--- src/rtl/ppu_pkg.sv ---
// ppu_pkg: shared sizing helpers for the PPU datapath.
//   te_bits / frac_full_size : FIR field widths for a given posit (N, ES).
//   float_exp_bits / float_mant_bits / float_qnan : IEEE-754 format constants
//   for FSIZE = 16, 32 or 64.
// The FIR record itself (fir_t) depends on N/ES, so each user declares it
// locally from these widths.
package ppu_pkg;

  // Signed scale field: wide enough for +-(N-1)*2^ES with headroom.
  function automatic int te_bits(input int n, input int es);
    return es + $clog2(n) + 2;
  endfunction

  // Significand including the hidden bit at the MSB.
  function automatic int frac_full_size(input int n, input int es);
    return n - es - 1;
  endfunction

  function automatic int float_exp_bits(input int fsize);
    case (fsize)
      16:      return 5;
      64:      return 11;
      default: return 8;
    endcase
  endfunction

  function automatic int float_mant_bits(input int fsize);
    case (fsize)
      16:      return 10;
      64:      return 52;
      default: return 23;
    endcase
  endfunction

  function automatic logic [63:0] float_qnan(input int fsize);
    case (fsize)
      16:      return 64'h0000_0000_0000_7E00;
      64:      return 64'h7FF8_0000_0000_0000;
      default: return 64'h0000_0000_7FC0_0000;
    endcase
  endfunction

  function automatic int max_int(input int a, input int b);
    return (a > b) ? a : b;
  endfunction

endpackage

--- src/rtl/round_rne.sv ---
// round_rne: round-to-nearest-even increment on a W-bit mantissa.
//   mant_i/guard_i/sticky_i : truncated mantissa and the bits below it
//   mant_o/carry_o          : rounded mantissa and carry out of its MSB
// Purely combinational; the caller decides what a carry means (exponent bump,
// subnormal promotion, overflow).
module round_rne #(
  parameter int W = 23
) (
  input  logic [W-1:0] mant_i,
  input  logic         guard_i,
  input  logic         sticky_i,
  output logic [W-1:0] mant_o,
  output logic         carry_o
);
  logic inc;

  // Ties (guard set, nothing below) go up only when the lsb is odd.
  assign inc = guard_i & (sticky_i | mant_i[0]);
  assign {carry_o, mant_o} = {1'b0, mant_i} + {{W{1'b0}}, inc};
endmodule

--- src/rtl/ppu_fir_to_float.sv ---
// ppu_fir_to_float: 2-stage FIR -> IEEE-754 (FSIZE bits) converter, RNE.
//   clk_i, rst_i (async, active-low)
//   in_valid_i / in_ready_o : input handshake
//   fir_i = {sign, te (signed), frac (hidden 1 at MSB)}, is_zero_i, is_nar_i, tag_i
//   out_valid_o / out_ready_i : output handshake
//   float_o, tag_o : registered result and its tag
// S1 registers special flags, biased exponent and the subnormal shift amount;
// S2 shifts, rounds and packs. Outputs come straight from S2 registers.
module ppu_fir_to_float
  import ppu_pkg::*;
#(
  parameter  int N              = 16,
  parameter  int ES             = 1,
  parameter  int FSIZE          = 32,
  parameter  int TAG_W          = 4,
  localparam int TE_BITS        = te_bits(N, ES),
  localparam int FRAC_FULL_SIZE = frac_full_size(N, ES),
  localparam int FIR_W          = 1 + TE_BITS + FRAC_FULL_SIZE
) (
  input  logic             clk_i,
  input  logic             rst_i,
  input  logic             in_valid_i,
  output logic             in_ready_o,
  input  logic [FIR_W-1:0] fir_i,
  input  logic             is_zero_i,
  input  logic             is_nar_i,
  input  logic [TAG_W-1:0] tag_i,
  output logic             out_valid_o,
  input  logic             out_ready_i,
  output logic [FSIZE-1:0] float_o,
  output logic [TAG_W-1:0] tag_o
);
  localparam int EB     = float_exp_bits(FSIZE);
  localparam int MB     = float_mant_bits(FSIZE);
  localparam int BIAS   = (1 << (EB - 1)) - 1;
  // Biased exponent must hold both the posit scale range and the float bias.
  localparam int BE_W   = max_int(TE_BITS, EB) + 2;
  localparam int SH_MAX = MB + 2;
  localparam int SH_W   = $clog2(SH_MAX + 1);
  // Room below the significand so a saturated shift loses nothing to sticky.
  localparam int XW     = max_int(FRAC_FULL_SIZE, MB + 1) + SH_MAX;
  localparam int EF_W   = EB + 1;

  localparam logic [FSIZE-1:0]       QNAN   = FSIZE'(float_qnan(FSIZE));
  localparam logic signed [BE_W-1:0] BE_INF = BE_W'((1 << EB) - 1);
  localparam logic signed [BE_W-1:0] SH_SAT = BE_W'(SH_MAX);
  localparam logic [EF_W-1:0]        EF_INF = EF_W'((1 << EB) - 1);

  typedef struct packed {
    logic                      sign;
    logic [TE_BITS-1:0]        te;
    logic [FRAC_FULL_SIZE-1:0] frac;
  } fir_t;

  typedef struct packed {
    logic                      nar;
    logic                      zero;
    logic                      ovf;
    logic                      sign;
    logic [EB-1:0]             be;
    logic [SH_W-1:0]           shamt;
    logic [FRAC_FULL_SIZE-1:0] frac;
    logic [TAG_W-1:0]          tag;
  } s1_t;

  fir_t fir;
  s1_t  s1_d, s1_q;
  logic v1, v2, ready1, ready2;

  logic signed [BE_W-1:0] be_c, sub_amt;
  logic                   is_sub;

  assign fir = fir_i;

  // Ready chain: each stage accepts when empty or when the stage ahead moves.
  assign ready2     = !v2 | out_ready_i;
  assign ready1     = !v1 | ready2;
  assign in_ready_o = ready1;

  // ---------------- S1: decode ----------------
  always_comb begin
    be_c     = BE_W'(signed'(fir.te)) + BE_W'(BIAS);
    sub_amt  = BE_W'(1) - be_c;
    is_sub   = be_c[BE_W-1] | (be_c == '0);
    s1_d     = '0;
    s1_d.nar  = is_nar_i;
    s1_d.zero = is_zero_i;
    s1_d.ovf  = (be_c >= BE_INF);
    s1_d.sign = fir.sign;
    s1_d.be   = be_c[EB-1:0];
    s1_d.frac = fir.frac;
    s1_d.tag  = tag_i;
    if (is_sub)
      s1_d.shamt = (sub_amt > SH_SAT) ? SH_W'(SH_MAX) : sub_amt[SH_W-1:0];
  end

  always_ff @(posedge clk_i or negedge rst_i) begin
    if (!rst_i) begin
      v1   <= 1'b0;
      s1_q <= '0;
    end else if (ready1) begin
      v1 <= in_valid_i;
      if (in_valid_i) s1_q <= s1_d;
    end
  end

  // ---------------- S2: shift, round, pack ----------------
  logic [XW-1:0]    x_sh;
  logic [MB-1:0]    mant_rnd;
  logic             carry;
  logic [EF_W-1:0]  ef;
  logic [FSIZE-1:0] float_d;

  assign x_sh = {s1_q.frac, {(XW - FRAC_FULL_SIZE){1'b0}}} >> s1_q.shamt;

  round_rne #(.W(MB)) u_round (
    .mant_i  (x_sh[XW-2 -: MB]),
    .guard_i (x_sh[XW-MB-2]),
    .sticky_i(|x_sh[XW-MB-3:0]),
    .mant_o  (mant_rnd),
    .carry_o (carry)
  );

  always_comb begin
    // Hidden bit still in place means the normal path (shift of 0); a
    // subnormal has it shifted out, so its exponent field starts at 0 and a
    // rounding carry lands it on the minimum normal.
    ef      = {1'b0, (x_sh[XW-1] ? s1_q.be : {EB{1'b0}})} + EF_W'(carry);
    float_d = '0;
    if (s1_q.nar)
      float_d = QNAN;
    else if (s1_q.zero)
      float_d = '0;
    else if (s1_q.ovf || (ef >= EF_INF))
      float_d = {s1_q.sign, {EB{1'b1}}, {MB{1'b0}}};
    else
      float_d = {s1_q.sign, ef[EB-1:0], mant_rnd};
  end

  always_ff @(posedge clk_i or negedge rst_i) begin
    if (!rst_i) begin
      v2      <= 1'b0;
      float_o <= '0;
      tag_o   <= '0;
    end else if (ready2) begin
      v2 <= v1;
      if (v1) begin
        float_o <= float_d;
        tag_o   <= s1_q.tag;
      end
    end
  end

  assign out_valid_o = v2;
endmodule

--- config.mk ---
export PLATFORM = asap7
export DESIGN_NAME = ppu_fir_to_float
export DESIGN_NICKNAME = d
export VERILOG_FILES = /design/src/rtl/ppu_pkg.sv /design/src/rtl/round_rne.sv /design/src/rtl/ppu_fir_to_float.sv
export SDC_FILE = /design/constraint.sdc
export NUM_CORES = 1
export LEC_CHECK = 0
export BUFFER_PORTS_ARGS = -buffer_cell BUFx2_ASAP7_75t_R
export CORE_ASPECT_RATIO = 2
export CORE_MARGIN = 1.5
export CORE_UTILIZATION = 51
export CORNER = BC
export CTS_CLUSTER_DIAMETER = 15
export CTS_CLUSTER_SIZE = 14
export DETAILED_ROUTE_END_ITERATION = 10
export PLACE_DENSITY = 0.75
export SLEW_MARGIN = 20
export SYNTH_ARGS = -nofsm -noshare
export SYNTH_HDL_FRONTEND = slang
export SYNTH_HIERARCHICAL = 1
export SYNTH_MINIMUM_KEEP_SIZE = 0
export SYNTH_SLANG_ARGS = --single-unit
--- constraint.sdc ---
# times in ps, capacitances in fF
create_clock -name clk_i -period 570 [get_ports clk_i]
set_clock_uncertainty 20 [all_clocks]
set_input_delay 57 -clock clk_i [delete_from_list [all_inputs] [get_ports clk_i]]
set_output_delay 57 -clock clk_i [all_outputs]
set_load 3 [all_outputs]
==> reports/results.tsv, run 1 <==
stage	metric	value	unit
run_status	outcome	completed	
synthesis	Post-Synthesis Cells	356	
finish	share of layout cells above drive strength 1	31.66	%
sta	measured slew at the worst slew-check pin	233.1	ps
min_path	Hold Crit Start	is_nar_i	
synthesis	synthesized cell area	53.95	um2
pwr	P_int	323.4	uW
critical_path	Reg-to-Reg Start	out_valid_o	
finish	Layout area overhead	25.03	%
critical_path	Worst EP arrival	301	ps
sta	max-slew violations	0	
sta	hold slack	2.841	ps
detailed_routing	M4 wire len	68	um
grt	maximum number of pins on one net before global-route repair	68	
pwr	Clock power frac	26.8	%
sta	RSZ-0062 raised after global routing	no	
cts	clock latency on the worst-skew pair	45	ps
floorplanning	chip width	10.27	um
run	max_cap viols	0	
placed_design	Post-DP HPWL	811.8	um
detailed_routing	Initial DRC Count	48	
synthesis	Synth async-reset ratio	100.0	%
placed_design	Place WS	268.4	ps
floorplanning	# rows	53	
detailed_routing	M3 Wirelength	577	um
sta	Final min period	289.8	ps
critical_path	sequence of cells on the critical path	OR3x1 -> NAND2x1 -> AO22x1	
detailed_routing	vias per cell	5.706	
synthesis	area leader, netlist	DFFASRHQNx1	
detailed_routing	first drt pass iteration count	3	
pwr	part of the power in registers	41.2	%
pwr	Gate power share	32.0	%
finish	Final nets	565	
cts	clock root cell	BUFx4	
cts	clk slew on worst S/H paths	15	ps
critical_path	Worst path max stage delay	92	ps
floorplanning	IO Pins	70	
cts	post_cts resized	0	
cts	H-tree depth	3	
detailed_routing	routed len/inst	1.591	um
critical_path	Crit-path slowest cell	NAND2x1	
finish	n_diodes	0	
grt	gr usage total	7.120	%
sta	final period utilization	50.83	%
synthesis	Yosys cell types	39	
critical_path	CP Capture Type	register	
detailed_routing	final WL	1023	um
placed_design	IO buf count	69	
critical_path	maximum fanout along the worst path	25	
pwr	PD cells	7198	nW/um2
synthesis	Synth Flop Type	DFFASRHQNx1	
synthesis	count leader, synth	DFFASRHQNx1	
critical_path	Crit. Startpoint	out_valid_o	
sta	fmax	3451	MHz
synthesis	Seq/Total Area, Yosys	47.08	%
detailed_routing	DRT M2 WL	334	um
sta	slew margin rel.	27.17	%
sta	Final Hold Fails	0	
synthesis	dominant cells by area after synthesis	DFFASRHQNx1, AO22x2, AND3x1, INVx1, XOR2x2	
grt	grt ovf	0	
synthesis	commonest cells in the netlist	DFFASRHQNx1, INVx1, AND3x1, AO21x1, NAND2x1	
cts	CTS buffer count	9	
cts	CTS tree	built	
detailed_routing	DRC Markers	0	
pwr	VDD IR-drop max	0.001361	V
min_path	hold path cells	2	
sta	Final setup violation count	0	
synthesis	Yosys reg bits	67	
floorplanning	die area	180.2	um2
min_path	class of the worst hold path	in2reg	
pwr	sw power	162.0	uW
grt	first-pass GRT wire length	1676	um
pwr	sw frac	33.37	%
sta	fin worst setup slack	280.2	ps
synthesis	Yosys top cell area share	47.08	%
detailed_routing	ANT nets after route	0	
critical_path	Startpoint Class	register	
floorplanning	chip height	17.54	um
synthesis	Synth warnings	33	
sta	Setup TNS Final	0	ps
critical_path	worst r2r path cells	3	
critical_path	WP data required	582	ps
floorplanning	Core Footprint	103.5	um2
pwr	Leak Pwr	30.61	nW
pwr	Power Total	485.5	uW
cts	clk sinks	67	
detailed_routing	highest routed layer	M5	
cts	CTS max path bufs	2	
grt	number of global-route vias before repair	3575	
floorplanning	Initial Utilization	52.10	%
finish	# fillers	592	
detailed_routing	Vias	3669	
placed_design	routability cong.	0.5384	
critical_path	critical setup path kind	reg2reg	
synthesis	syn avg cell area	0.1515	um2
layer usage:
metal  GRT usage [%]  up-vias
M1                 -     1448
M2             12.67     2001
M3             16.89      171
M4             2.185       49
M5             2.586        0
M6                 0        0
M7                 0        -
state kept, by name (all words and copies together) (netlist names):
register and flops:
float_o 32, s1_q 29, tag_o 4, out_valid_o 1
v1 1
worst paths after layout:
| path | end | slack (ps) |
|---|---|---|
| max in group asynchronous | s1_q[23] | 452 |
| min in group asynchronous | float_o[2] | 24 |
| hold / removal | s1_q[34] | 3 |
| hold reg to reg | float_o[30] | 20 |
| setup reg to reg | s1_q[30] | 280 |
| setup / recovery | s1_q[30] | 280 |
cells in the final DEF, fill, tap and decap left out, types with 2 or more instances in the layout:
| master | n |
|---|---|
| AND2x2 | 6 |
| AND3x1 | 32 |
| OA211x2 | 3 |
| INVx1 | 57 |
| AND5x1 | 7 |
| AOI21x1 | 5 |
| XOR2x2 | 14 |
| OAI21x1 | 5 |
| AO22x1 | 3 |
| TIEHIx1 | 67 |
| OR3x1 | 7 |
| OA22x2 | 3 |
| NOR2x1 | 11 |
| AO21x1 | 24 |
| AOI22x1 | 2 |
| NAND2x1 | 22 |
| TIELOx1 | 46 |
| OR4x1 | 4 |
| OA21x2 | 8 |
| DFFASRHQNx1 | 67 |
| AND5x2 | 2 |
| AO22x2 | 20 |
| AND4x1 | 4 |
| BUFx4 | 9 |
| XOR2x1 | 2 |
| XNOR2x2 | 12 |
| BUFx2 | 73 |
| OR2x2 | 4 |
| BUFx8 | 2 |
| OA222x2 | 4 |
| NOR3x1 | 2 |
logic make-up (layout without fill, tap and decap cells):
family,after synthesis,in the layout,synth area share (%)
and+or+nand+nor,105,105,18.89
AOI/OAI and AO/OA,80,80,18.27
buffers and inverters,74,144,7.216
DFF,67,67,47.08
xor gates and xnor gates,28,28,8.378
other,2,113,0.1622
critical path, delay by kind of cell (launching register included):
| family | cells | cell delay (ps) |
|---|---|---|
| flip-flops | 1 | 53 |
| AND/OR/NAND/NOR | 2 | 155 |
| AO/OA/AOI/OAI | 1 | 36 |
per-stage QoR:
step / cells / util [%] / cell area, um2
after global routing: 643 / 65.14 / 67.45
after floorplan: 467 / - / 58.80
after global placement: 626 / 63.33 / 65.58
after detailed placement: 626 / 63.33 / 65.58
after CTS: 642 / 65.07 / 67.37
final: 643 / 65.14 / 67.45
final cells by class:
class                           count  area, um2  area share [%]
Sequential cell                    67      25.40           37.66
Multi-Input combinational cell    213      24.57           36.42
Timing Repair Buffer               71      5.176           7.674
Tie cell                          113      4.943           7.328
Tap cell                          106      3.091           4.583
Inverter                           58      2.552           3.783
Clock buffer                       14      1.648           2.443
Clock inverter                      1    0.07290          0.1081
power groups by stage:
| stage | Combinational (mW) | Sequential (mW) | Clock (mW) |
|---|---|---|---|
| final | 0.155 | 0.200 | 0.130 |
| after global routing | 0.163 | 0.201 | 0.137 |
| after CTS | 0.156 | 0.200 | 0.131 |
| after detailed placement | 0.156 | 0.204 | 0 |
| after global placement | 0.154 | 0.203 | 0 |
| after floorplan | 0.124 | 0.198 | 0 |
what timing repair did:
item / CTS / global route
endpoints found under the hold margin: 1 / 1
hold buffers: 1 / 1
setup buffers: 0 / 0
Note: power is estimated with default switching activity, not from simulation.
==> run 2, diff against run 1 <==
- clock period: 570 -> 300 ps (I/O delays scaled with it)
==> run 2 against run 1 <==
Compared with the run above: register-to-register slack lost 220 ps; count of clock-buffer cells in the layout shrank 1; sequential cell count is the same; sequential power grew 89%; setup slack lost 230 ps; hold slack lost 0.65 ps; critical path depth is the same; largest power group unchanged.
==> reports/results.tsv, run 2 (synthesized netlist as in run 1, its figures left out) <==
stage	metric	value	unit	change
cts	clk sinks	67		unchanged
pwr	P_int	630.5	uW	was 323.4 uW
finish	Largest register FFs	32		unchanged
cts	cts hold-fix bufs	65		was 1
pwr	Leak Pwr	33.88	nW	was 30.61 nW
finish	n_diodes	0		unchanged
sta	Final min period	249.2	ps	
detailed_routing	ANT nets after route	0		unchanged
critical_path	Worst path max stage delay	54	ps	was 92 ps
cts	CTS buffer count	9		unchanged
placed_design	routability cong.	0.5336		was 0.5384
cts	Post-CTS Setup Inserts	0		unchanged
sta	fmax	4013	MHz	
floorplanning	Initial Utilization	52.10	%	unchanged
cts	CTS tree	built		unchanged
critical_path	Startpoint Class	register		unchanged
detailed_routing	Vias	4016		was 3669
floorplanning	# rows	53		unchanged
floorplanning	IO Pins	70		unchanged
sta	Setup TNS Final	0	ps	unchanged
pwr	PD cells	13170	nW/um2	was 7198 nW/um2
pwr	part of the power in registers	39.6	%	was 41.2%
pwr	sw power	325.6	uW	was 162.0 uW
grt	gr usage total	7.929	%	was 7.120%
sta	max-slew violations	0		unchanged
critical_path	Crit-path slowest cell	DFFASRHQNx1		was NAND2x1
grt	first-pass GRT wire length	1850	um	was 1676 um
finish	Layout area overhead	34.62	%	was 25.03%
grt	grt ovf	0		unchanged
critical_path	maximum fanout along the worst path	15		was 25
min_path	hold path cells	4		was 2
detailed_routing	final WL	1142	um	was 1023 um
cts	CTS max path bufs	2		unchanged
critical_path	critical setup path kind	reg2out		was reg2reg
cts	clock latency on the worst-skew pair	47	ps	was 45 ps
finish	most common cell after layout, fill and taps aside	BUFx2		unchanged
detailed_routing	Initial DRC Count	79		was 48
finish	largest register by flop count	float_o		unchanged
floorplanning	chip height	17.54	um	unchanged
placed_design	Post-DP HPWL	847.2	um	was 811.8 um
pwr	VDD IR-drop max	0.003357	V	was 0.001361 V
sta	RSZ-0062 raised after global routing	no		unchanged
sta	Final Hold Fails	0		unchanged
detailed_routing	first drt pass iteration count	4		was 3
floorplanning	chip width	10.27	um	unchanged
floorplanning	die area	180.2	um2	unchanged
finish	share of layout cells above drive strength 1	39.44	%	was 31.66%
critical_path	WP data required	250	ps	was 582 ps
placed_design	IO buf count	69		unchanged
finish	Final nets	633		was 565
sta	measured slew at the worst slew-check pin	93.24	ps	was 233.1 ps
critical_path	worst r2r path cells	5		was 3
sta	final period utilization	83.07	%	
sta	slew margin rel.	70.86	%	was 27.17%
pwr	Clock power frac	26.8	%	about the same
detailed_routing	vias per cell	5.640		was 5.706
cts	clock root cell	BUFx4		unchanged
pwr	Gate power share	33.6	%	was 32.0%
grt	number of global-route vias before repair	3977		was 3575
critical_path	sequence of cells on the critical path	OR3x1 -> BUFx3 -> BUFx2		was OR3x1 -> NAND2x1 -> AO22x1
sta	Final setup violation count	0		unchanged
pwr	sw frac	34.06	%	was 33.37%
finish	most frequent cells in the layout	BUFx2, DFFASRHQNx1, TIEHIx1		unchanged
grt	maximum number of pins on one net before global-route repair	32		was 68
cts	H-tree depth	3		unchanged
detailed_routing	DRC Markers	0		unchanged
sta	hold slack	2.187	ps	was 2.841 ps
cts	post_cts resized	0		unchanged
min_path	class of the worst hold path	in2reg		unchanged
cts	clk slew on worst S/H paths	17	ps	was 15 ps
floorplanning	Core Footprint	103.5	um2	unchanged
critical_path	Worst EP arrival	199	ps	was 301 ps
finish	largest registers	float_o (32), s1_q (29), tag_o (4)		unchanged
run_status	outcome	completed		unchanged
run	max_cap viols	0		unchanged
detailed_routing	routed len/inst	1.604	um	was 1.591 um
critical_path	CP Capture Type	output port		was register
## run 2: cell types whose count changed in the layout (fill, tap and decap cells not counted)
cell	previous run	this run
BUFx6f	0	1
BUFx3	0	4
BUFx2	73	135
INVx3	1	2
INVx4	0	1
## run 2: worst paths after layout
check,startpoint,to,slack (ps)
max,out_valid_o,in_ready_o,51
min,fir_i[14],s1_q[23],2
max reg2reg,s1_q[17],float_o[20],58
min reg2reg,float_o[30],float_o[30],21
max in group asynchronous,rst_i,s1_q[16],194
min in group asynchronous,rst_i,float_o[13],10
## run 2: stage by stage
step	util [%]	cells	setup slack, ps	total power, mW	area [um2]
floorplan	-	467	82.87	0.6105	58.80
global placement	63.81	631	64.06	0.6815	66.08
detailed placement	63.81	631	62.57	0.6855	66.08
CTS	70.14	712	49.13	0.9577	72.62
global route	70.14	712	41.40	0.9851	72.62
finish	70.14	712	50.79	0.9562	72.62
## run 2: power by group through the flow
stage	logic, mW	registers, mW	clock network (mW)
after global placement	0.297	0.385	0
after detailed placement	0.299	0.386	0
after global routing	0.336	0.382	0.267
after floorplan	0.235	0.376	0
final	0.321	0.379	0.256
after CTS	0.321	0.379	0.257
## run 2: area by class of cell
type                    instances  area, um2
well taps                     106      3.091
clock inverters                 3     0.2333
multi-input cells             213      24.57
fillers                       578      30.92
flip-flops and latches         67      25.40
tie cells                     113      4.943
inverters                      58      2.552
repair buffers                139      10.26
clock buffers                  13      1.575
## run 2: critical path, delay by kind of cell, from the launching register on
family | cells | cell delay, ps
flops | 1 | 54
buf+inv | 2 | 53
simple gates | 1 | 43
## run 2: routing by layer
layer / vias up / track usage (%) / wire, um
M7: - / 0 / 0
M6: 0 / 0 / 0
M5: 0 / 2.835 / 45
M4: 53 / 2.381 / 81
M3: 208 / 19.31 / 669
M2: 2170 / 13.61 / 345
M1: 1585 / - / -
==> run 3, diff against run 2 <==
- clock period: 300 -> 230 ps (I/O delays scaled with it)
==> run 3 against run 2 <==
Compared with the run above: sequential cell count did not move; combinational power rose by 42%; cell count up 5.3%; critical path depth unchanged; sequential share of layout area shrank 1.3 points; clock power rose by 20%; count of clock-buffer cells in the layout down 1; register-to-register slack got worse by 39 ps; sequential power grew 28%; utilization up 2.7 points; wire length rose by 4.2%; first-iteration DRC count shrank 10%; largest cell class unchanged; largest power group unchanged.
==> reports/results.tsv, run 3 (synthesized netlist as in run 1, its figures left out) <==
stage	metric	value	unit	change
run_status	outcome	completed		unchanged
pwr	part of the power in registers	38.8	%	was 39.6%
sta	Final min period	221.8	ps	
cts	H-tree depth	3		unchanged
floorplanning	Initial Utilization	52.10	%	unchanged
cts	clk slew on worst S/H paths	17	ps	about the same
placed_design	IO buf count	69		unchanged
finish	Final nets	671		was 633
grt	grt ovf	0		unchanged
critical_path	critical setup path kind	reg2out		unchanged
grt	number of global-route vias before repair	4216		was 3977
cts	CTS buffer count	9		unchanged
placed_design	Post-DP HPWL	865.3	um	was 847.2 um
placed_design	Post-Place Cells	639		was 631
floorplanning	chip width	10.27	um	unchanged
critical_path	CP Capture Type	output port		unchanged
sta	slew margin rel.	77.19	%	was 70.86%
min_path	class of the worst hold path	in2reg		unchanged
critical_path	Worst EP arrival	179	ps	was 199 ps
sta	Final setup violation count	0		unchanged
min_path	Hold Crit Start	fir_i[14]		unchanged
pwr	VDD IR-drop max	0.004435	V	was 0.003357 V
critical_path	Reg-to-Reg Start	s1_q[26]		was s1_q[17]
sta	max-slew violations	0		unchanged
critical_path	Startpoint Class	register		unchanged
finish	Largest register FFs	32		unchanged
pwr	Clock power frac	24.7	%	was 26.8%
sta	Final Hold Fails	0		unchanged
floorplanning	# rows	53		unchanged
sta	Setup TNS Final	0	ps	unchanged
floorplanning	chip height	17.54	um	unchanged
cts	clock root cell	BUFx4		unchanged
grt	M4 global-route usage	2.578	%	was 2.381%
detailed_routing	Vias	4222		was 4016
grt	maximum number of pins on one net before global-route repair	34		was 32
pwr	sw frac	34.76	%	was 34.06%
detailed_routing	Initial DRC Count	71		was 79
critical_path	maximum fanout along the worst path	18		was 15
sta	RSZ-0062 raised after global routing	no		unchanged
placed_design	Place WS	24.86	ps	was 62.57 ps
detailed_routing	final WL	1190	um	was 1142 um
placed_design	routability cong.	0.5451		was 0.5336
detailed_routing	ANT nets after route	0		unchanged
floorplanning	Core Footprint	103.5	um2	unchanged
cts	clk sinks	67		unchanged
critical_path	Crit. Startpoint	out_valid_o		unchanged
cts	CTS max path bufs	2		unchanged
floorplanning	die area	180.2	um2	unchanged
sta	final period utilization	96.42	%	
sta	measured slew at the worst slew-check pin	72.98	ps	was 93.24 ps
grt	GRT M3 Usage	20.85	%	was 19.31%
finish	final core occ	72.81	%	was 70.14%
detailed_routing	DRC Markers	0		unchanged
pwr	PD cells	16550	nW/um2	was 13170 nW/um2
pwr	sw power	433.7	uW	was 325.6 uW
cts	CTS tree	built		unchanged
detailed_routing	routed len/inst	1.587	um	was 1.604 um
finish	Layout area overhead	39.76	%	was 34.62%
detailed_routing	vias per cell	5.629		was 5.640
grt	global routing usage on M2	14.19	%	was 13.61%
pwr	Gate power share	36.5	%	was 33.6%
floorplanning	IO Pins	70		unchanged
sta	fmax	4509	MHz	
pwr	Leak Pwr	35.71	nW	was 33.88 nW
finish	n_diodes	0		unchanged
grt	Most Crowded Layer GR	M3		unchanged
critical_path	WP data required	187	ps	was 250 ps
run	max_cap viols	0		unchanged
finish	largest register by flop count	float_o		unchanged
finish	largest registers	float_o (32), s1_q (29), tag_o (4)		unchanged
detailed_routing	first drt pass iteration count	2		was 4
finish	share of layout cells above drive strength 1	43.01	%	was 39.44%
pwr	P_int	814.0	uW	was 630.5 uW
grt	first-pass GRT wire length	1957	um	was 1850 um
critical_path	R2R setup slack	20	ps	was 58 ps
sta	fin worst setup slack	8.242	ps	was 50.79 ps
finish	Final Non-Filler Cells	750		was 712
finish	most frequent cells in the layout	BUFx2, DFFASRHQNx1, TIEHIx1		unchanged
cts	clock latency on the worst-skew pair	47	ps	about the same
grt	gr usage total	8.450	%	was 7.929%
finish	most common cell after layout, fill and taps aside	BUFx2		unchanged
## run 3: layer usage
layer / wire, um / part of all wire (%)
M2: 360 / 30
M3: 696 / 58
M4: 85 / 7.1
M5: 47 / 3.9
M6: 0 / 0
M7: 0 / 0
## run 3: timing repair
action / 4_1_cts / 5_1_grt
resized for setup: 0 / 1
endpoints found under the setup margin: 1 / 1
endpoints found under the hold margin: 98 / 0
cloned: 0 / 0
hold buffers: 93 / 0
setup buffers: 2 / 0
## run 3: power by group through the flow
stage / logic, mW / registers (mW) / clock network (mW)
floorplan: 0.306 / 0.490 / 0
global placement: 0.406 / 0.493 / 0
detailed placement: 0.411 / 0.495 / 0
CTS: 0.454 / 0.485 / 0.307
global route: 0.476 / 0.488 / 0.323
finish: 0.455 / 0.484 / 0.308
## run 3: final timing paths
check / depth (start not counted) / end
hold / removal: 4 / s1_q[24]
max in group asynchronous: 5 / tag_o[2]
min in group asynchronous: 5 / float_o[16]
setup / recovery: 3 / in_ready_o
setup reg to reg: 5 / float_o[15]
hold reg to reg: 1 / float_o[30]
## run 3: per-stage QoR
stage	hold slack, ps	total power, mW	cell area (um2)
2_1_floorplan	-13.90	0.7963	58.80
3_3_place_gp	7.293	0.8992	66.78
3_5_place_dp	7.426	0.9052	66.78
4_1_cts	0.9295	1.245	75.36
5_1_grt	0.8053	1.287	75.39
6_report	2.570	1.248	75.39
## run 3: layout make-up
type | count | area, um2
clock inverter | 4 | 0.2916
clock buffer | 12 | 1.341
tie | 113 | 4.943
fill | 561 | 28.15
tap | 106 | 3.091
sequential | 67 | 25.40
multi-input combinational | 213 | 24.57
inverter | 58 | 2.552
timing repair buffer | 177 | 13.21
## run 3: critical path, stage by stage (launching register included)
cell and delay, ps:
DFFASRHQNx1 44, OR3x1 33, BUFx4f 26, BUFx2 23
